===== config.mk =====
export PLATFORM = asap7
export DESIGN_NAME = serial_subtractor
export DESIGN_NICKNAME = d
export VERILOG_FILES = /design/src/rtl/serial_subtractor.sv
export SDC_FILE = /design/constraint.sdc
export NUM_CORES = 1
export LEC_CHECK = 0
export ABC_AREA = 1
export BUFFER_PORTS_ARGS = -buffer_cell BUFx2_ASAP7_75t_R
export CORE_ASPECT_RATIO = 0.75
export CORE_MARGIN = 1.2
export CORE_UTILIZATION = 58
export CORNER = BC
export CTS_CLUSTER_DIAMETER = 15
export DETAILED_ROUTE_END_ITERATION = 7
export PLACE_DENSITY = 0.91
export SLEW_MARGIN = 10
export SYNTH_ARGS = -nofsm -noshare
export SYNTH_HDL_FRONTEND = slang
export SYNTH_SLANG_ARGS = --single-unit

===== constraint.sdc =====
# times in ps, capacitances in fF
create_clock -name clk -period 240 [get_ports clk]
set_clock_uncertainty 20 [all_clocks]
set_input_delay 36 -clock clk [delete_from_list [all_inputs] [get_ports clk]]
set_output_delay 36 -clock clk [all_outputs]
set_load 1 [all_outputs]

===== src/rtl/serial_subtractor.sv =====
// ---------------------------------------------------------------------------
// serial_subtractor
//
// Bit-serial unsigned subtractor: diff = a - b - bin (mod 2^WIDTH), with
// borrow-out. One operand bit is processed per clock, LSB first, using a
// three-state FSM (IDLE -> RUN -> DONE -> IDLE).
//
// Optional feature: define SERIAL_SUBTRACTOR_OVF_EN to add the 'ovf' output,
// the signed two's-complement overflow of the subtraction.
//
// Parameters:
//   WIDTH  operand / result width in bits (default 8)
//
// Ports:
//   clk    clock, all state updates on the rising edge
//   rst_n  asynchronous active-low reset
//   start  request a subtraction (sampled only in IDLE)
//   a      minuend, captured on the accepting edge
//   b      subtrahend, captured on the accepting edge
//   bin    borrow-in, captured on the accepting edge
//   busy   high whenever the FSM is not in IDLE
//   done   one-cycle pulse while in DONE: diff/bout hold a new result
//   diff   registered result, updated only on DONE entry
//   bout   registered borrow-out, updated only on DONE entry
//   ovf    (SERIAL_SUBTRACTOR_OVF_EN only) signed overflow, updated on DONE entry
// ---------------------------------------------------------------------------
module serial_subtractor #(
  parameter int WIDTH = 8
) (
  input  logic             clk,
  input  logic             rst_n,
  input  logic             start,
  input  logic [WIDTH-1:0] a,
  input  logic [WIDTH-1:0] b,
  input  logic             bin,
  output logic             busy,
  output logic             done,
  output logic [WIDTH-1:0] diff,
  output logic             bout
`ifdef SERIAL_SUBTRACTOR_OVF_EN
  ,
  output logic             ovf
`endif
);

  localparam logic [1:0] IDLE    = 2'd0;
  localparam logic [1:0] RUN     = 2'd1;
  localparam logic [1:0] DONE_ST = 2'd2;

  // Counter must hold 0..WIDTH-1; keep at least one bit for WIDTH=1.
  localparam int CW = (WIDTH > 1) ? $clog2(WIDTH) : 1;
  localparam logic [CW-1:0] LAST_BIT = CW'(WIDTH - 1);

  logic [1:0]       state_reg;
  logic [WIDTH-1:0] a_sh_reg;
  logic [WIDTH-1:0] b_sh_reg;
  logic [WIDTH-1:0] res_sh_reg;
  logic             br_reg;
  logic [CW-1:0]    cnt_reg;
  logic [WIDTH-1:0] diff_reg;
  logic             bout_reg;

  // One full-subtractor cell working on the current LSBs of the shifters.
  logic             ai;
  logic             bi;
  logic             d_bit;
  logic             br_next;
  logic [WIDTH-1:0] res_next;

  always_comb begin
    ai       = a_sh_reg[0];
    bi       = b_sh_reg[0];
    d_bit    = ai ^ bi ^ br_reg;
    br_next  = (~ai & bi) | (~(ai ^ bi) & br_reg);
    // New bit enters from the MSB side; after WIDTH shifts the first
    // (LSB) result bit has reached position 0.
    res_next = WIDTH'({d_bit, res_sh_reg} >> 1);
  end

  always_ff @(posedge clk or negedge rst_n) begin
    if (!rst_n) begin
      state_reg  <= IDLE;
      a_sh_reg   <= '0;
      b_sh_reg   <= '0;
      res_sh_reg <= '0;
      br_reg     <= 1'b0;
      cnt_reg    <= '0;
      diff_reg   <= '0;
      bout_reg   <= 1'b0;
    end else begin
      case (state_reg)
        IDLE: begin
          if (start) begin
            a_sh_reg   <= a;
            b_sh_reg   <= b;
            br_reg     <= bin;
            res_sh_reg <= '0;
            cnt_reg    <= '0;
            state_reg  <= RUN;
          end
        end
        RUN: begin
          a_sh_reg   <= a_sh_reg >> 1;
          b_sh_reg   <= b_sh_reg >> 1;
          res_sh_reg <= res_next;
          br_reg     <= br_next;
          if (cnt_reg == LAST_BIT) begin
            // Result outputs are loaded directly from the final cell so
            // they appear together with done in the DONE cycle.
            diff_reg  <= res_next;
            bout_reg  <= br_next;
            cnt_reg   <= '0;
            state_reg <= DONE_ST;
          end else begin
            cnt_reg <= cnt_reg + 1'b1;
          end
        end
        DONE_ST: begin
          state_reg <= IDLE;
        end
        default: begin
          state_reg <= IDLE;
        end
      endcase
    end
  end

  assign busy = (state_reg != IDLE);
  assign done = (state_reg == DONE_ST);
  assign diff = diff_reg;
  assign bout = bout_reg;

`ifdef SERIAL_SUBTRACTOR_OVF_EN
  // Operand sign bits are shifted out during RUN, so keep copies.
  logic a_msb_reg;
  logic b_msb_reg;
  logic ovf_reg;

  always_ff @(posedge clk or negedge rst_n) begin
    if (!rst_n) begin
      a_msb_reg <= 1'b0;
      b_msb_reg <= 1'b0;
      ovf_reg   <= 1'b0;
    end else begin
      if (state_reg == IDLE && start) begin
        a_msb_reg <= a[WIDTH-1];
        b_msb_reg <= b[WIDTH-1];
      end
      if (state_reg == RUN && cnt_reg == LAST_BIT) begin
        // The final cell output is the result MSB.
        ovf_reg <= (a_msb_reg != b_msb_reg) && (d_bit != a_msb_reg);
      end
    end
  end

  assign ovf = ovf_reg;
`endif

endmodule


===== asap7_excerpts/config.mk =====
# Excerpt of asap7/config.mk
# A value set with ?= is a default, which the design's own settings replace.
export DONT_USE_CELLS          = *x1p*_ASAP7* *xp*_ASAP7*
export DONT_USE_CELLS          += SDF* ICG*
export MIN_ROUTING_LAYER       ?= M2
export MIN_CLK_ROUTING_LAYER   ?= M4
export MAX_ROUTING_LAYER       ?= M7

===== asap7_excerpts/tech.lef =====
# Excerpt of asap7/lef/asap7_tech_1x_201209.lef
LAYER M1
  TYPE ROUTING ;
  DIRECTION VERTICAL ;
  PITCH 0.036 ;
  WIDTH 0.018 ;
END M1
LAYER M2
  TYPE ROUTING ;
  DIRECTION HORIZONTAL ;
  WIDTH 0.018 ;
  PITCH 0.045 0.036 ;
END M2
LAYER M3
  TYPE ROUTING ;
  DIRECTION VERTICAL ;
  PITCH 0.036 ;
  WIDTH 0.018 ;
END M3
LAYER M4
  TYPE ROUTING ;
  DIRECTION HORIZONTAL ;
  PITCH 0.048 ;
  WIDTH 0.024 ;
END M4
LAYER M5
  TYPE ROUTING ;
  DIRECTION VERTICAL ;
  PITCH 0.048 ;
  WIDTH 0.024 ;
END M5
LAYER M6
  TYPE ROUTING ;
  DIRECTION HORIZONTAL ;
  PITCH 0.064 ;
  WIDTH 0.032 ;
END M6
LAYER M7
  TYPE ROUTING ;
  DIRECTION VERTICAL ;
  PITCH 0.064 ;
  WIDTH 0.032 ;
  TYPE ROUTING ;
  DIRECTION VERTICAL ;
END M7
# Excerpt of asap7/lef/asap7sc7p5t_28_R_1x_220121a.lef
SITE asap7sc7p5t
  CLASS CORE ;
  SIZE 0.054 BY 0.270 ;
END asap7sc7p5t

===== asap7_excerpts/setRC.tcl =====
# Excerpt of asap7/setRC.tcl
# Resistance in kohm and capacitance in fF, per um of wire. Final timing uses extracted values instead.
set_layer_rc -layer M2 -resistance 4.62311E-02 -capacitance 1.84542E-01
set_layer_rc -layer M3 -resistance 3.63251E-02 -capacitance 1.53955E-01
set_layer_rc -layer M4 -resistance 2.03083E-02 -capacitance 1.89434E-01
set_layer_rc -layer M5 -resistance 1.93005E-02 -capacitance 1.71593E-01
set_layer_rc -layer M6 -resistance 1.18619E-02 -capacitance 1.76146E-01
set_layer_rc -layer M7 -resistance 1.25311E-02 -capacitance 1.47030E-01
set_wire_rc -signal -resistance 3.23151E-02 -capacitance 1.73323E-01
set_wire_rc -clock -resistance 5.13971E-02 -capacitance 1.44549E-01

===== asap7_excerpts/cells.lib =====
/* An excerpt, not the whole library; the values are those that the flow read. It holds, for a
   selection of cell families, the type with the most instances after synthesis (run 1). It also
   covers part of the worst setup path after synthesis (run 1). Delay tables are given for some arcs
   of that path, cut to the rows and columns near its slews and loads. Of an arc's conditions, only
   those that set its delay on the path are kept. Units and nominal conditions, the same in each
   file, are given once. Other cells, attributes and tables are omitted. */
/* asap7/lib/NLDM/asap7sc7p5t_AO_RVT_FF_nldm_211120.lib.gz */
library (asap7sc7p5t_AO_RVT_FF_nldm_211120) {
  delay_model : table_lookup;
  capacitive_load_unit (1,ff);
  leakage_power_unit : "1pW";
  time_unit : "1ps";
  voltage_unit : "1V";
  input_threshold_pct_fall : 50;
  input_threshold_pct_rise : 50;
  nom_temperature : 0;
  nom_voltage : 0.77;
  output_threshold_pct_fall : 50;
  output_threshold_pct_rise : 50;
  slew_lower_threshold_pct_fall : 10;
  slew_lower_threshold_pct_rise : 10;
  slew_upper_threshold_pct_fall : 90;
  slew_upper_threshold_pct_rise : 90;
  operating_conditions (PVT_0P77V_0C) {
    process : 1;
    temperature : 0;
    voltage : 0.77;
  }
  lu_table_template (delay_template_7x7_x1) {
    variable_1 : input_net_transition;
    variable_2 : total_output_net_capacitance;
  }
  cell (AOI21x1_ASAP7_75t_R) {
    area : 0.11664;
    pin (Y) {
      direction : output;
      function : "(!A1 * !B) + (!A2 * !B)";
      timing () {
        related_pin : "A2";
        timing_sense : negative_unate;
        timing_type : combinational;
        cell_rise (delay_template_7x7_x1) {
          index_1 ("10, 20, 40");
          index_2 ("0.36, 0.72");
          values ( \
            "7.76555, 8.77546", \
            "9.39493, 10.5845", \
            "11.7534, 13.1869" \
          );
        }
      }
    }
    pin (A1) {
      direction : input;
      capacitance : 1.23979;
      rise_capacitance : 1.22328;
      fall_capacitance : 1.23979;
    }
    pin (A2) {
      direction : input;
      capacitance : 1.08977;
      rise_capacitance : 1.08884;
      fall_capacitance : 1.08977;
    }
    pin (B) {
      direction : input;
      capacitance : 1.24162;
      rise_capacitance : 1.24162;
      fall_capacitance : 1.23913;
    }
  }
}
/* asap7/lib/NLDM/asap7sc7p5t_INVBUF_RVT_FF_nldm_220122.lib.gz */
library (asap7sc7p5t_INVBUF_RVT_FF_nldm_211120) {
  lu_table_template (delay_template_7x7_x1) {
    variable_1 : input_net_transition;
    variable_2 : total_output_net_capacitance;
  }
  cell (BUFx12f_ASAP7_75t_R) {
    area : 0.26244;
    pin (Y) {
      direction : output;
      function : "A";
      timing () {
        related_pin : "A";
        timing_sense : positive_unate;
        timing_type : combinational;
        cell_rise (delay_template_7x7_x1) {
          index_1 ("20, 40");
          index_2 ("5.76, 11.52, 23.04");
          values ( \
            "15.7783, 17.655, 20.8807", \
            "19.1883, 21.0962, 24.3763" \
          );
        }
      }
    }
    pin (A) {
      direction : input;
      capacitance : 2.60175;
      rise_capacitance : 2.60175;
      fall_capacitance : 2.59691;
    }
  }
  cell (BUFx4f_ASAP7_75t_R) {
    area : 0.11664;
    pin (Y) {
      direction : output;
      function : "A";
      timing () {
        related_pin : "A";
        timing_sense : positive_unate;
        timing_type : combinational;
        cell_rise (delay_template_7x7_x1) {
          index_1 ("20, 40, 80");
          index_2 ("5.76, 11.52, 23.04, 46.08");
          values ( \
            "18.815, 22.9114, 30.6994, 46.1162", \
            "22.4149, 26.6022, 34.4183, 49.7349", \
            "27.1057, 31.3138, 39.1636, 54.6129" \
          );
        }
      }
    }
    pin (A) {
      direction : input;
      capacitance : 1.08995;
      rise_capacitance : 1.08995;
      fall_capacitance : 1.08939;
    }
  }
  cell (INVx1_ASAP7_75t_R) {
    area : 0.04374;
    leakage_power () {
      value : 32.6162;
    }
    pin (Y) {
      direction : output;
      function : "!A";
    }
    pin (A) {
      direction : input;
      capacitance : 0.683716;
      rise_capacitance : 0.683678;
      fall_capacitance : 0.683716;
    }
  }
  cell (INVx5_ASAP7_75t_R) {
    area : 0.10206;
    pin (Y) {
      direction : output;
      function : "!A";
      timing () {
        related_pin : "A";
        timing_sense : negative_unate;
        timing_type : combinational;
        cell_fall (delay_template_7x7_x1) {
          index_1 ("10, 20");
          index_2 ("2.88, 5.76");
          values ( \
            "5.29277, 7.09776", \
            "6.59726, 9.01964" \
          );
        }
      }
    }
    pin (A) {
      direction : input;
      capacitance : 3.22842;
      rise_capacitance : 3.22842;
      fall_capacitance : 3.22213;
    }
  }
}
/* asap7/lib/NLDM/asap7sc7p5t_OA_RVT_FF_nldm_211120.lib.gz */
library (asap7sc7p5t_OA_RVT_FF_nldm_211120) {
  lu_table_template (delay_template_7x7_x1) {
    variable_1 : input_net_transition;
    variable_2 : total_output_net_capacitance;
  }
  cell (OAI21x1_ASAP7_75t_R) {
    area : 0.11664;
    pin (Y) {
      direction : output;
      function : "(!A1 * !A2) + (!B)";
      timing () {
        related_pin : "B";
        timing_sense : negative_unate;
        timing_type : combinational;
        when : "(!A1 * A2)";
        cell_fall (delay_template_7x7_x1) {
          index_1 ("20, 40, 80");
          index_2 ("0.72, 1.44, 2.88");
          values ( \
            "9.66994, 11.7389, 15.2334", \
            "12.1052, 14.8063, 19.3571", \
            "15.1958, 18.5703, 24.6103" \
          );
        }
      }
    }
    pin (A1) {
      direction : input;
      capacitance : 1.23921;
      rise_capacitance : 1.23921;
      fall_capacitance : 1.22492;
    }
    pin (A2) {
      direction : input;
      capacitance : 1.07892;
      rise_capacitance : 1.07761;
      fall_capacitance : 1.07892;
    }
    pin (B) {
      direction : input;
      capacitance : 1.37889;
      rise_capacitance : 1.37827;
      fall_capacitance : 1.37889;
    }
  }
}
/* asap7/lib/NLDM/asap7sc7p5t_SIMPLE_RVT_FF_nldm_211120.lib.gz */
library (asap7sc7p5t_SIMPLE_RVT_FF_nldm_250407) {
  lu_table_template (delay_template_7x7) {
    variable_1 : input_net_transition;
    variable_2 : total_output_net_capacitance;
  }
  cell (NAND2x1_ASAP7_75t_R) {
    area : 0.08748;
    cell_leakage_power : 73.0228;
    leakage_power () {
      value : 73.0228;
    }
    pin (Y) {
      direction : output;
      function : "(!A) + (!B)";
    }
    pin (A) {
      direction : input;
      capacitance : 1.07898;
      rise_capacitance : 1.07898;
      fall_capacitance : 1.04531;
    }
    pin (B) {
      direction : input;
      capacitance : 1.08055;
      rise_capacitance : 1.07894;
      fall_capacitance : 1.08055;
    }
  }
  cell (NAND2x2_ASAP7_75t_R) {
    area : 0.1458;
    pin (Y) {
      direction : output;
      function : "(!A) + (!B)";
      timing () {
        related_pin : "B";
        timing_sense : negative_unate;
        timing_type : combinational;
        cell_rise (delay_template_7x7) {
          index_1 ("5, 10");
          index_2 ("11.52, 23.04");
          values ( \
            "20.1678, 35.4578", \
            "21.8378, 37.182" \
          );
        }
      }
    }
    pin (A) {
      direction : input;
      capacitance : 2.09909;
      rise_capacitance : 2.09909;
      fall_capacitance : 2.03619;
    }
    pin (B) {
      direction : input;
      capacitance : 2.22176;
      rise_capacitance : 2.21795;
      fall_capacitance : 2.22176;
    }
  }
}
/* asap7/lib/NLDM/asap7sc7p5t_SEQ_RVT_FF_nldm_220123.lib */
library (asap7sc7p5t_SEQ_RVT_FF_nldm_220123) {
  lu_table_template (delay_template_7x7) {
    variable_1 : input_net_transition;
    variable_2 : total_output_net_capacitance;
  }
  cell (DFFASRHQNx1_ASAP7_75t_R) {
    area : 0.37908;
    leakage_power () {
      value : 190.671;
    }
    pin (QN) {
      direction : output;
      function : "IQN";
      timing () {
        related_pin : "CLK";
        timing_sense : non_unate;
        timing_type : rising_edge;
        cell_rise (delay_template_7x7) {
          index_1 ("5, 10");
          index_2 ("0.72, 1.44, 2.88");
          values ( \
            "36.9439, 40.4758, 46.3054", \
            "38.459, 42.001, 47.8334" \
          );
        }
      }
    }
    pin (CLK) {
      direction : input;
      capacitance : 0.503152;
      rise_capacitance : 0.503152;
      fall_capacitance : 0.502958;
    }
    pin (D) {
      direction : input;
      capacitance : 0.623429;
      rise_capacitance : 0.623429;
      fall_capacitance : 0.620511;
    }
    pin (RESETN) {
      direction : input;
      capacitance : 0.802909;
      rise_capacitance : 0.802909;
      fall_capacitance : 0.800303;
    }
    pin (SETN) {
      direction : input;
      capacitance : 1.16446;
      rise_capacitance : 1.16211;
      fall_capacitance : 1.16446;
    }
    ff (IQN,IQNN) {
      clear : "!SETN";
      clocked_on : "CLK";
      next_state : "!D";
      preset : "!RESETN";
    }
  }
}

## Yosys cells after proc, flatten, opt, wreduce, memory -nomap -nowiden

Cells that the tools add are included.

| operators by class | value |
|---|---|
| $add $sub $neg | 1 |
| eq/ne operators | 5 |
| muxes and demuxes | 14 |
| bitwise logic cells | 7 |
| reductions and logical operators | 6 |

Operators by type and width:

| operator | number |
|---|---|
| $pmux 8 s2 | 3 |
| $mux 8 | 3 |
| $mux 3 | 2 |
| $pmux 3 s2 | 1 |
| $reduce_and 2->1 | 3 |
| $mux 2 | 2 |
| $ne 2x2->1 const B | 2 |
| $pmux 2 s2 | 1 |
| $reduce_bool 2->1 | 2 |
| $add 3x1->3 const B | 1 |
| $eq 3x3->1 const B | 1 |
| $and 1x1->1 | 2 |
| $eq 2x1->1 const B | 1 |
| $eq 2x2->1 const B | 1 |
| $logic_not 2->1 | 1 |
| $not 1->1 | 2 |
| $pmux 1 s2 | 1 |
| $xor 1x1->1 | 2 |
| $mux 1 | 1 |
| $or 1x1->1 | 1 |

| word-level totals | value |
|---|---|
| register bits | 39 |
| bits of input ports | 20 |
| output and inout bits | 11 |

## Longest topological paths before layout

Gate-level depths: netlist (run 1).

| logic depth | value |
|---|---|
| depth in word-level cells | 5 |
| mapped depth | 7 |
| gate-level depth less buffers | 5 |

## Least setup slack after synthesis (run 1)

No wires, ideal clock.

| timing path | value |
|---|---|
| path kind | reg2reg |
| start | register state_reg[0] |
| end | register a_sh_reg[1] |
| library setup time | 15.0 ps |
| arrival | 142.8 ps |
| required time | 205.0 ps |
| path slack | 62.1 ps |
| stages on the path, launching flop included | 7 |
| path buffers | 2 |
| clock period less this slack | 177.9 ps |
| cells stage by stage | DFFASRHQNx1 BUFx12f INVx5 NAND2x2 BUFx4f OAI21x1 AOI21x1 |

| between the ends | value |
|---|---|
| word-level cells in the longest chain between the ends | 3 |
| elaborated cells between the ends (all ways) | 6 |
| classes of those cells | eq/ne (2); mux (1); reduce/logical (3) |

RTL lines:

| item | line | source |
|---|---|---|
| start: declaration | 54 | `logic [1:0] state_reg;` |
| start signal: assignment | 82 | `state_reg <= IDLE;` |
| start signal: assignment | 99 | `state_reg <= RUN;` |
| start signal: assignment | 113 | `state_reg <= DONE_ST;` |
| $eq 2x1->1 or $logic_not 2->1 (tied branches) | 91 | `case (state_reg)` |
| $reduce_bool 2->1 (no source line) or $ne 2x2->1 (tied branches) | - |  |
| $reduce_and 2->1 (no source line) | - |  |
| end signal: assignment | 103 | `a_sh_reg <= a_sh_reg >> 1;` |
| end: declaration | 55 | `logic [WIDTH-1:0] a_sh_reg;` |

Several ways; a longest one is shown, not always the timed one.
A chain may end at the register's enable or synchronous reset.

## Worst setup path in the final report (run 1)

| timing path | value |
|---|---|
| start | register state_reg[0] |
| end | output busy |

| between the ends | value |
|---|---|
| word-level cells in the longest chain between the ends | 1 |

RTL lines:

| item | line | source |
|---|---|---|
| $reduce_bool 2->1 | 128 | `assign busy = (state_reg != IDLE);` |
| end: declaration | 36 | `output logic busy,` |

No other way between the ends.

## Cells and area after synthesis (run 1), for the excerpt's cell types

Instances and area:

| cell type | number | area (sq um) |
|---|---|---|
| DFFASRHQNx1 | 38 | 14.405 |
| INVx1 | 38 | 1.662 |
| NAND2x1 | 30 | 2.624 |
| OAI21x1 | 19 | 2.216 |
| AOI21x1 | 16 | 1.866 |
| BUFx4f | 3 | 0.350 |
| BUFx12f | 2 | 0.525 |
| INVx5 | 2 | 0.204 |
| NAND2x2 | 1 | 0.146 |
| other types (15) | 66 | 8.034 |
| total | 215 | 32.032 |

## Worst setup path after synthesis (run 1), arc by arc

No wires, ideal clock.

| start of the path | value |
|---|---|
| path kind | reg2reg |
| launch clock arrival | 0.0 ps |

Arcs:

| cell type | arc | edge in and out | slew at the input (ps) | load (fF) | arc delay (ps) |
|---|---|---|---|---|---|
| DFFASRHQNx1 | CLK -> QN | rise -> rise | 0.0 | 2.60 | 43.7 |
| BUFx12f | A -> Y | rise -> rise | 25.7 | 14.31 | 19.4 |
| INVx5 | A -> Y | rise -> fall | 12.5 | 4.40 | 6.6 |
| NAND2x2 | B -> Y | fall -> rise | 7.8 | 13.76 | 24.1 |
| BUFx4f | A -> Y | rise -> rise | 46.6 | 12.88 | 28.3 |
| OAI21x1 | B -> Y | rise -> fall | 23.1 | 1.09 | 11.2 |
| AOI21x1 | A2 -> Y | fall -> rise | 16.2 | 0.62 | 9.6 |

| at the end point | value |
|---|---|
| arrival | 142.8 ps |
| required time | 205.0 ps |
| path slack | 62.1 ps |

==> impl_metrics.csv, run 1 <==
group,metric,value,unit
routing,drt-m2-wl,203,µm
pwr,internal_power,0.000709,W
timing,slew_viol_final,0,
clock_tree,clk_root_buffer_cell,"BUFx2",
pwr,p_sw,0.000634,W
grt,grt_usage,7.40,%
floorplanning,die_h,8.84,µm
floorplanning,core_area,53.0,µm²
synth,yosysWarnings,1,
clock_tree,cts_buffer_depth,2,
worst_hold_path,hp-start,"bin",
synth,synth_xor_area_share,0.501,%
timing,period_needed,224,ps
synth,netlist_instances,215,
routing,dr.first_iter.drc_count,37,
floorplanning,pin_count,31,
routing,top_layer,"M5",
routing,drtAntennaViolNets,0,
pwr,ir_drop,14.0,mV
floorplanning,fp.dieW,11.0,µm
worst_setup_path,regToRegEndpoint,"b_sh_reg[2]$_DFFE_PN0P_",
finish,fin_nets,334,
worst_setup_path,reg2reg_from,"state_reg[1]$_DFFE_PN0P_",
clock_tree,post-cts-setup-buffer-count,0,
synth,yosys-top-cells-count,"DFFASRHQNx1, INVx1, NAND2x1",
synth,netlist_top_cells_area,"DFFASRHQNx1, NAND2x1, NOR2x1",
grt,grt.overflow.total,0,
finish,final_cells,360,
place,dp.cells,322,
pwr,switching_share,47.2,%
timing,max_freq,4460,MHz
floorplanning,dieArea,97.0,µm²
worst_hold_path,holdPathStages,4,
timing,period_share,93.4,%
routing,vias,2049,
routing,drc,0,
grt,grt_pass1_wl,940,µm
timing,tns,0,ps
worst_setup_path,worstRegToRegCells,5,
pwr,pwr-share-seq,35.5,%
grt,grt_pass1_vias,2046,
synth,async_flop_share,100,%
synth,yosysSeqAreaShare,45.0,%
clock_tree,cts_tree,"done",
finish,fill_cells,272,
routing,wl_per_cell,1.44,µm
synth,synth.distinct_cells,24,
worst_setup_path,setup.worst_path.end_class,"primary output",
grt,grt_max_degree,39,
synth,yosysTopAreaCellShare,45.0,%
pwr,leakagePower,16.6,nW
floorplanning,initial_core_util,60.5,%
synth,ys.flop_type,"DFFASRHQNx1",
timing,setup_viol,0,
clock_tree,htreeDepth,2,
clock_tree,cts_buffers,5,
place,place_congestion,0.559,
timing,worst_pin_slew,131,ps
routing,viasPerCell,5.69,
timing,whs,0.660,ps
place,dpl.hpwl,375,µm
clock_tree,path_clk_slew,26,ps
pwr,p_comb_share,54.4,%
finish,syn_to_final_growth,21.9,%
finish,multi_input_area,14.1,µm²
worst_setup_path,crit_start,"state_reg[0]$_DFFE_PN0P_",
run,max-cap-violations,0,
synth,synth_top_area_cell,"DFFASRHQNx1",
timing,hold_violations,0,
pwr,cellPowerDensity,34400,nW/µm²
place,port-buffer-count,30,
clock_tree,insertion_delay,41,ps
finish,drive_above_1_share,26.1,%
worst_setup_path,cp_max_fo,9,
worst_hold_path,whs_endpoint,"br_reg$_DFFE_PN0P_",
status,run_status,"finished clean",
synth,syn-cell-area,32.0,µm²
worst_setup_path,critPathRequiredTime,184,ps
worst_setup_path,worstSetupStartpointType,"flip-flop",
synth,syn_avg_cell_area,0.149,µm²
worst_setup_path,worstPathArrival,168,ps
finish,seqCellArea,14.4,µm²
worst_hold_path,hp-class,"in2reg",
worst_setup_path,reg2reg_slack,37,ps
routing,drt_first_pass_iters,3,
worst_setup_path,path_class,"reg2out",
finish,num_antenna_cells,0,
synth,synth_comb_area_leader,"simple AND/OR/NAND/NOR gates",
routing,wl_m4,41,µm
timing,rsz0062_at_grt,"no",
timing,max_slew_margin,58.9,%
routing,wl,519,µm
pwr,total_power,0.00134,W
routing,wl_m3,250,µm
synth,synth_seq_cells,38,
clock_tree,numClockSinks,38,
pwr,clkPwrFrac,10.0,%
floorplanning,rows,23,
synth,synth_fa_ha_area_share,0.637,%
synth,synth-compound-area-share,17.6,%
synth,synthSimpleGateAreaFrac,25.2,%
[logic make-up after synthesis]
family                   count (synthesis)
AO/OA/AOI/OAI                           46
other                                    1
adder cells (fa/ha/maj)                  1
flip-flops                              38
buffers and inverters                   52
AND/OR/NAND/NOR                         76
XOR/XNOR                                 1
[worst max-delay path, stage by stage (launching register included)]
cell         delay [ps]
DFFASRHQNx1          56
BUFx3                29
AND2x2               22
INVx1                 7
BUFx2                13
[stage by stage]
| stage | util, % | worst slack [ps] | instance area, µm² |
|---|---|---|---|
| 2_1_floorplan | - | 62.1 | 33.7 |
| 5_1_grt | 73.7 | 8.74 | 39.1 |
| 4_1_cts | 72.6 | 14.6 | 38.5 |
| 3_3_place_gp | 68.3 | 44.9 | 36.2 |
| 6_report | 73.7 | 15.9 | 39.1 |
| 3_5_place_dp | 68.3 | 41.0 | 36.2 |
[layout make-up]
type | instances | area share (%)
flip-flops and latches | 38 | 36.9
multi-input cells | 124 | 36.1
repair buffers | 65 | 12.5
inverters | 41 | 5.15
tie cells | 38 | 4.26
well taps | 46 | 3.43
clock buffers | 6 | 1.38
clock inverters | 2 | 0.373
[worst max path at each step]
stage | end | slack, ps
after floorplan | a_sh_reg[1]$_DFFE_PN0P_ | 62
after global placement | b_sh_reg[6]$_DFFE_PN0P_ | 45
after detailed placement | cnt_reg[2]$_DFFE_PN0P_ | 41
after CTS | busy | 15
after global routing | busy | 9
final | busy | 16
[metal layers]
| layer | vias up | global-route usage (%) |
|---|---|---|
| M1 | 819 | - |
| M2 | 1113 | 16.9 |
| M3 | 89 | 14.4 |
| M4 | 28 | 2.38 |
| M5 | 0 | 2.66 |
| M6 | 0 | 0 |
| M7 | - | 0 |
[repair_timing]
item	4_1_cts	5_1_grt
hold buffers	22	8
gates resized for setup	0	0
endpoints found under the hold margin	50	8
[power groups by stage]
stage / logic, W / clock network, W / registers, W
floorplan: 0.000695 / 0 / 0.000457
global placement: 0.000712 / 0 / 0.000482
detailed placement: 0.000722 / 0 / 0.000486
CTS: 0.000732 / 0.000136 / 0.000478
global route: 0.000777 / 0.000143 / 0.000485
finish: 0.000731 / 0.000135 / 0.000477
[cell usage in the layout (no fill, tap or decap)]
cell type,instances
BUFx2,65
INVx1,38
DFFASRHQNx1,38
TIEHIx1,38
NAND2x1,30
NOR2x1,26
OAI21x1,19
AOI21x1,16
OAI22x1,10
NAND3x1,9
NOR3x1,7
BUFx3,4
INVx5,2
INVx3,2
AND2x2,1
NAND2x2,1
INVx8,1
OR2x2,1
NOR3x2,1
XNOR2x2,1
OA21x2,1
FAx1,1
BUFx8,1
BUFx6f,1
Note: power is estimated with default switching activity, not from simulation.
==> run 2: changes to the inputs <==
--- a/constraint.sdc
+++ b/constraint.sdc
@@ -4,3 +4,3 @@
 set_input_delay 36 -clock clk [delete_from_list [all_inputs] [get_ports clk]]
 set_output_delay 36 -clock clk [all_outputs]
-set_load 1 [all_outputs]
+set_load 10 [all_outputs]
==> impl_metrics.csv, run 2 (synthesis gave the netlist of run 1 again) <==
group,metric,value,unit
clock_tree,clk_root_buffer_cell,"BUFx2",
pwr,ir_drop,15.5,mV
worst_setup_path,critPathBufInv,2,
timing,worst_pin_slew,128,ps
timing,setup_viol,0,
worst_setup_path,regToRegEndpoint,"diff[7]$_DFFE_PN0P_",
clock_tree,cts_tree,"done",
status,run_status,"finished clean",
finish,fill_cells,244,
grt,grt_pass1_wl,906,µm
pwr,clkPwrFrac,10.3,%
place,port-buffer-count,30,
worst_setup_path,crit_slowest_cell,"DFFASRHQNx1",
floorplanning,pin_count,31,
timing,period_share,96.0,%
floorplanning,core_area,53.0,µm²
worst_setup_path,cpLargestDelayFamily,"flip-flops",
routing,drc,0,
worst_setup_path,reg2reg_from,"state_reg[1]$_DFFE_PN0P_",
timing,tns,0,ps
timing,max_freq,4340,MHz
routing,wl,530,µm
run,max-cap-violations,0,
worst_setup_path,worstSetupStartpointType,"flip-flop",
grt,grt_max_degree,39,
grt,grt.overflow.total,0,
worst_setup_path,reg2reg_slack,35,ps
clock_tree,insertion_delay,40,ps
grt,grt_usage,7.10,%
timing,max_slew_margin,59.9,%
timing,period_needed,230,ps
pwr,switching_share,50.5,%
finish,layout_commonest_cell,"BUFx2",
place,dpl.hpwl,382,µm
finish,fin_nets,336,
routing,wl_per_cell,1.46,µm
worst_setup_path,worstRegToRegCells,4,
pwr,cellPowerDensity,37300,nW/µm²
pwr,p_comb_share,57.2,%
worst_hold_path,hp-class,"in2reg",
worst_setup_path,crit_cells,3,
worst_setup_path,cp_max_fo,6,
finish,syn_to_final_growth,22.9,%
timing,whs,1.48,ps
floorplanning,die_h,8.84,µm
worst_setup_path,path_class,"reg2out",
worst_hold_path,hp-start,"a[3]",
timing,hold_violations,0,
finish,drive_above_1_share,26.6,%
grt,grt_pass1_vias,2031,
clock_tree,cts_resized,0,
clock_tree,numClockSinks,38,
worst_setup_path,setup.worst_path.end_class,"primary output",
finish,multi_input_area,14.1,µm²
place,place_congestion,0.557,
routing,dr.first_iter.drc_count,60,
pwr,p_sw,0.000741,W
worst_setup_path,crit_start,"state_reg[1]$_DFFE_PN0P_",
worst_setup_path,crit_path_max_incr_delay,73,ps
worst_hold_path,holdPathStages,4,
clock_tree,cts_buffer_depth,2,
timing,rsz0062_at_grt,"no",
pwr,internal_power,0.000726,W
worst_setup_path,endpoint,"busy",
finish,seqCellArea,14.4,µm²
clock_tree,path_clk_slew,28,ps
worst_setup_path,critPathRequiredTime,184,ps
finish,num_antenna_cells,0,
clock_tree,cts_buffers,5,
clock_tree,htreeDepth,2,
routing,drt_first_pass_iters,2,
pwr,pwr-share-seq,32.6,%
floorplanning,fp.dieW,11.0,µm
routing,viasPerCell,5.81,
floorplanning,rows,23,
floorplanning,initial_core_util,60.5,%
routing,vias,2102,
worst_setup_path,path_cells,"AND2x2, INVx1, BUFx2",
worst_setup_path,worstPathArrival,174,ps
finish,mostFrequentLayoutCells,"BUFx2, INVx1, DFFASRHQNx1, TIEHIx1, NAND2x1",
timing,slew_viol_final,0,
floorplanning,dieArea,97.0,µm²
routing,drtAntennaViolNets,0,
pwr,leakagePower,16.9,nW
## run 2: cell count changes in the layout (fill, tap and decap cells not counted), sizes merged
cell  previous run  this run
BUF             71        73
## run 2: area by class of cell
cell class / count / area share [%]
Multi-Input combinational cell: 124 / 35.8
Tap cell: 46 / 3.41
Timing Repair Buffer: 67 / 12.9
Tie cell: 38 / 4.22
Clock buffer: 6 / 1.52
Inverter: 41 / 5.11
Clock inverter: 2 / 0.481
Sequential cell: 38 / 36.6
## run 2: worst min-delay path by stage
stage / endpoint / slack [ps]
floorplan: a_sh_reg[0]$_DFFE_PN0P_ / -0.9
global placement: res_sh_reg[1]$_DFFE_PN0P_ / 17
detailed placement: res_sh_reg[1]$_DFFE_PN0P_ / 19
CTS: br_reg$_DFFE_PN0P_ / 0.02
global route: a_sh_reg[3]$_DFFE_PN0P_ / 0.3
finish: a_sh_reg[3]$_DFFE_PN0P_ / 1
## run 2: layer usage
metal	wire [µm]	part of all wire, %	up-vias	GRT usage [%]
M2	210	40	1145	16.8
M6	0	0	0	0
M3	248	47	111	13.4
M4	47	8.9	23	2.17
M1	-	-	823	-
M5	24	4.5	0	2.49
M7	0	0	-	0
## run 2: timing repair
item                      4_1_cts  5_1_grt
hold buffers                   26        6
setup buffers                   0        0
hold endpoints to repair       55        6
## run 2: per-stage QoR
step	total power [W]	area, µm²	utilization, %	setup slack (ps)	std cells
detailed placement	0.00131	36.2	68.4	41.9	322
CTS	0.00147	38.9	73.5	8.68	356
finish	0.00147	39.4	74.3	9.62	362
global route	0.00152	39.4	74.3	3.84	362
global placement	0.00130	36.2	68.4	45.2	322
floorplan	0.00126	33.7	-	62.1	252
## run 2: worst reg2reg max path, stage by stage (launching register included)
cell         delay (ps)
DFFASRHQNx1          73
NAND2x2              43
BUFx6f               28
OAI21x1              17
NAND2x1              13
## run 2: power by group through the flow
stage                     sequential, W  clock, W  combinational, W
after global routing           0.000484  0.000160          0.000880
after CTS                      0.000478  0.000153          0.000839
after detailed placement       0.000485         0          0.000829
final                          0.000478  0.000151          0.000839
after global placement         0.000483         0          0.000818
after floorplan                0.000457         0          0.000798
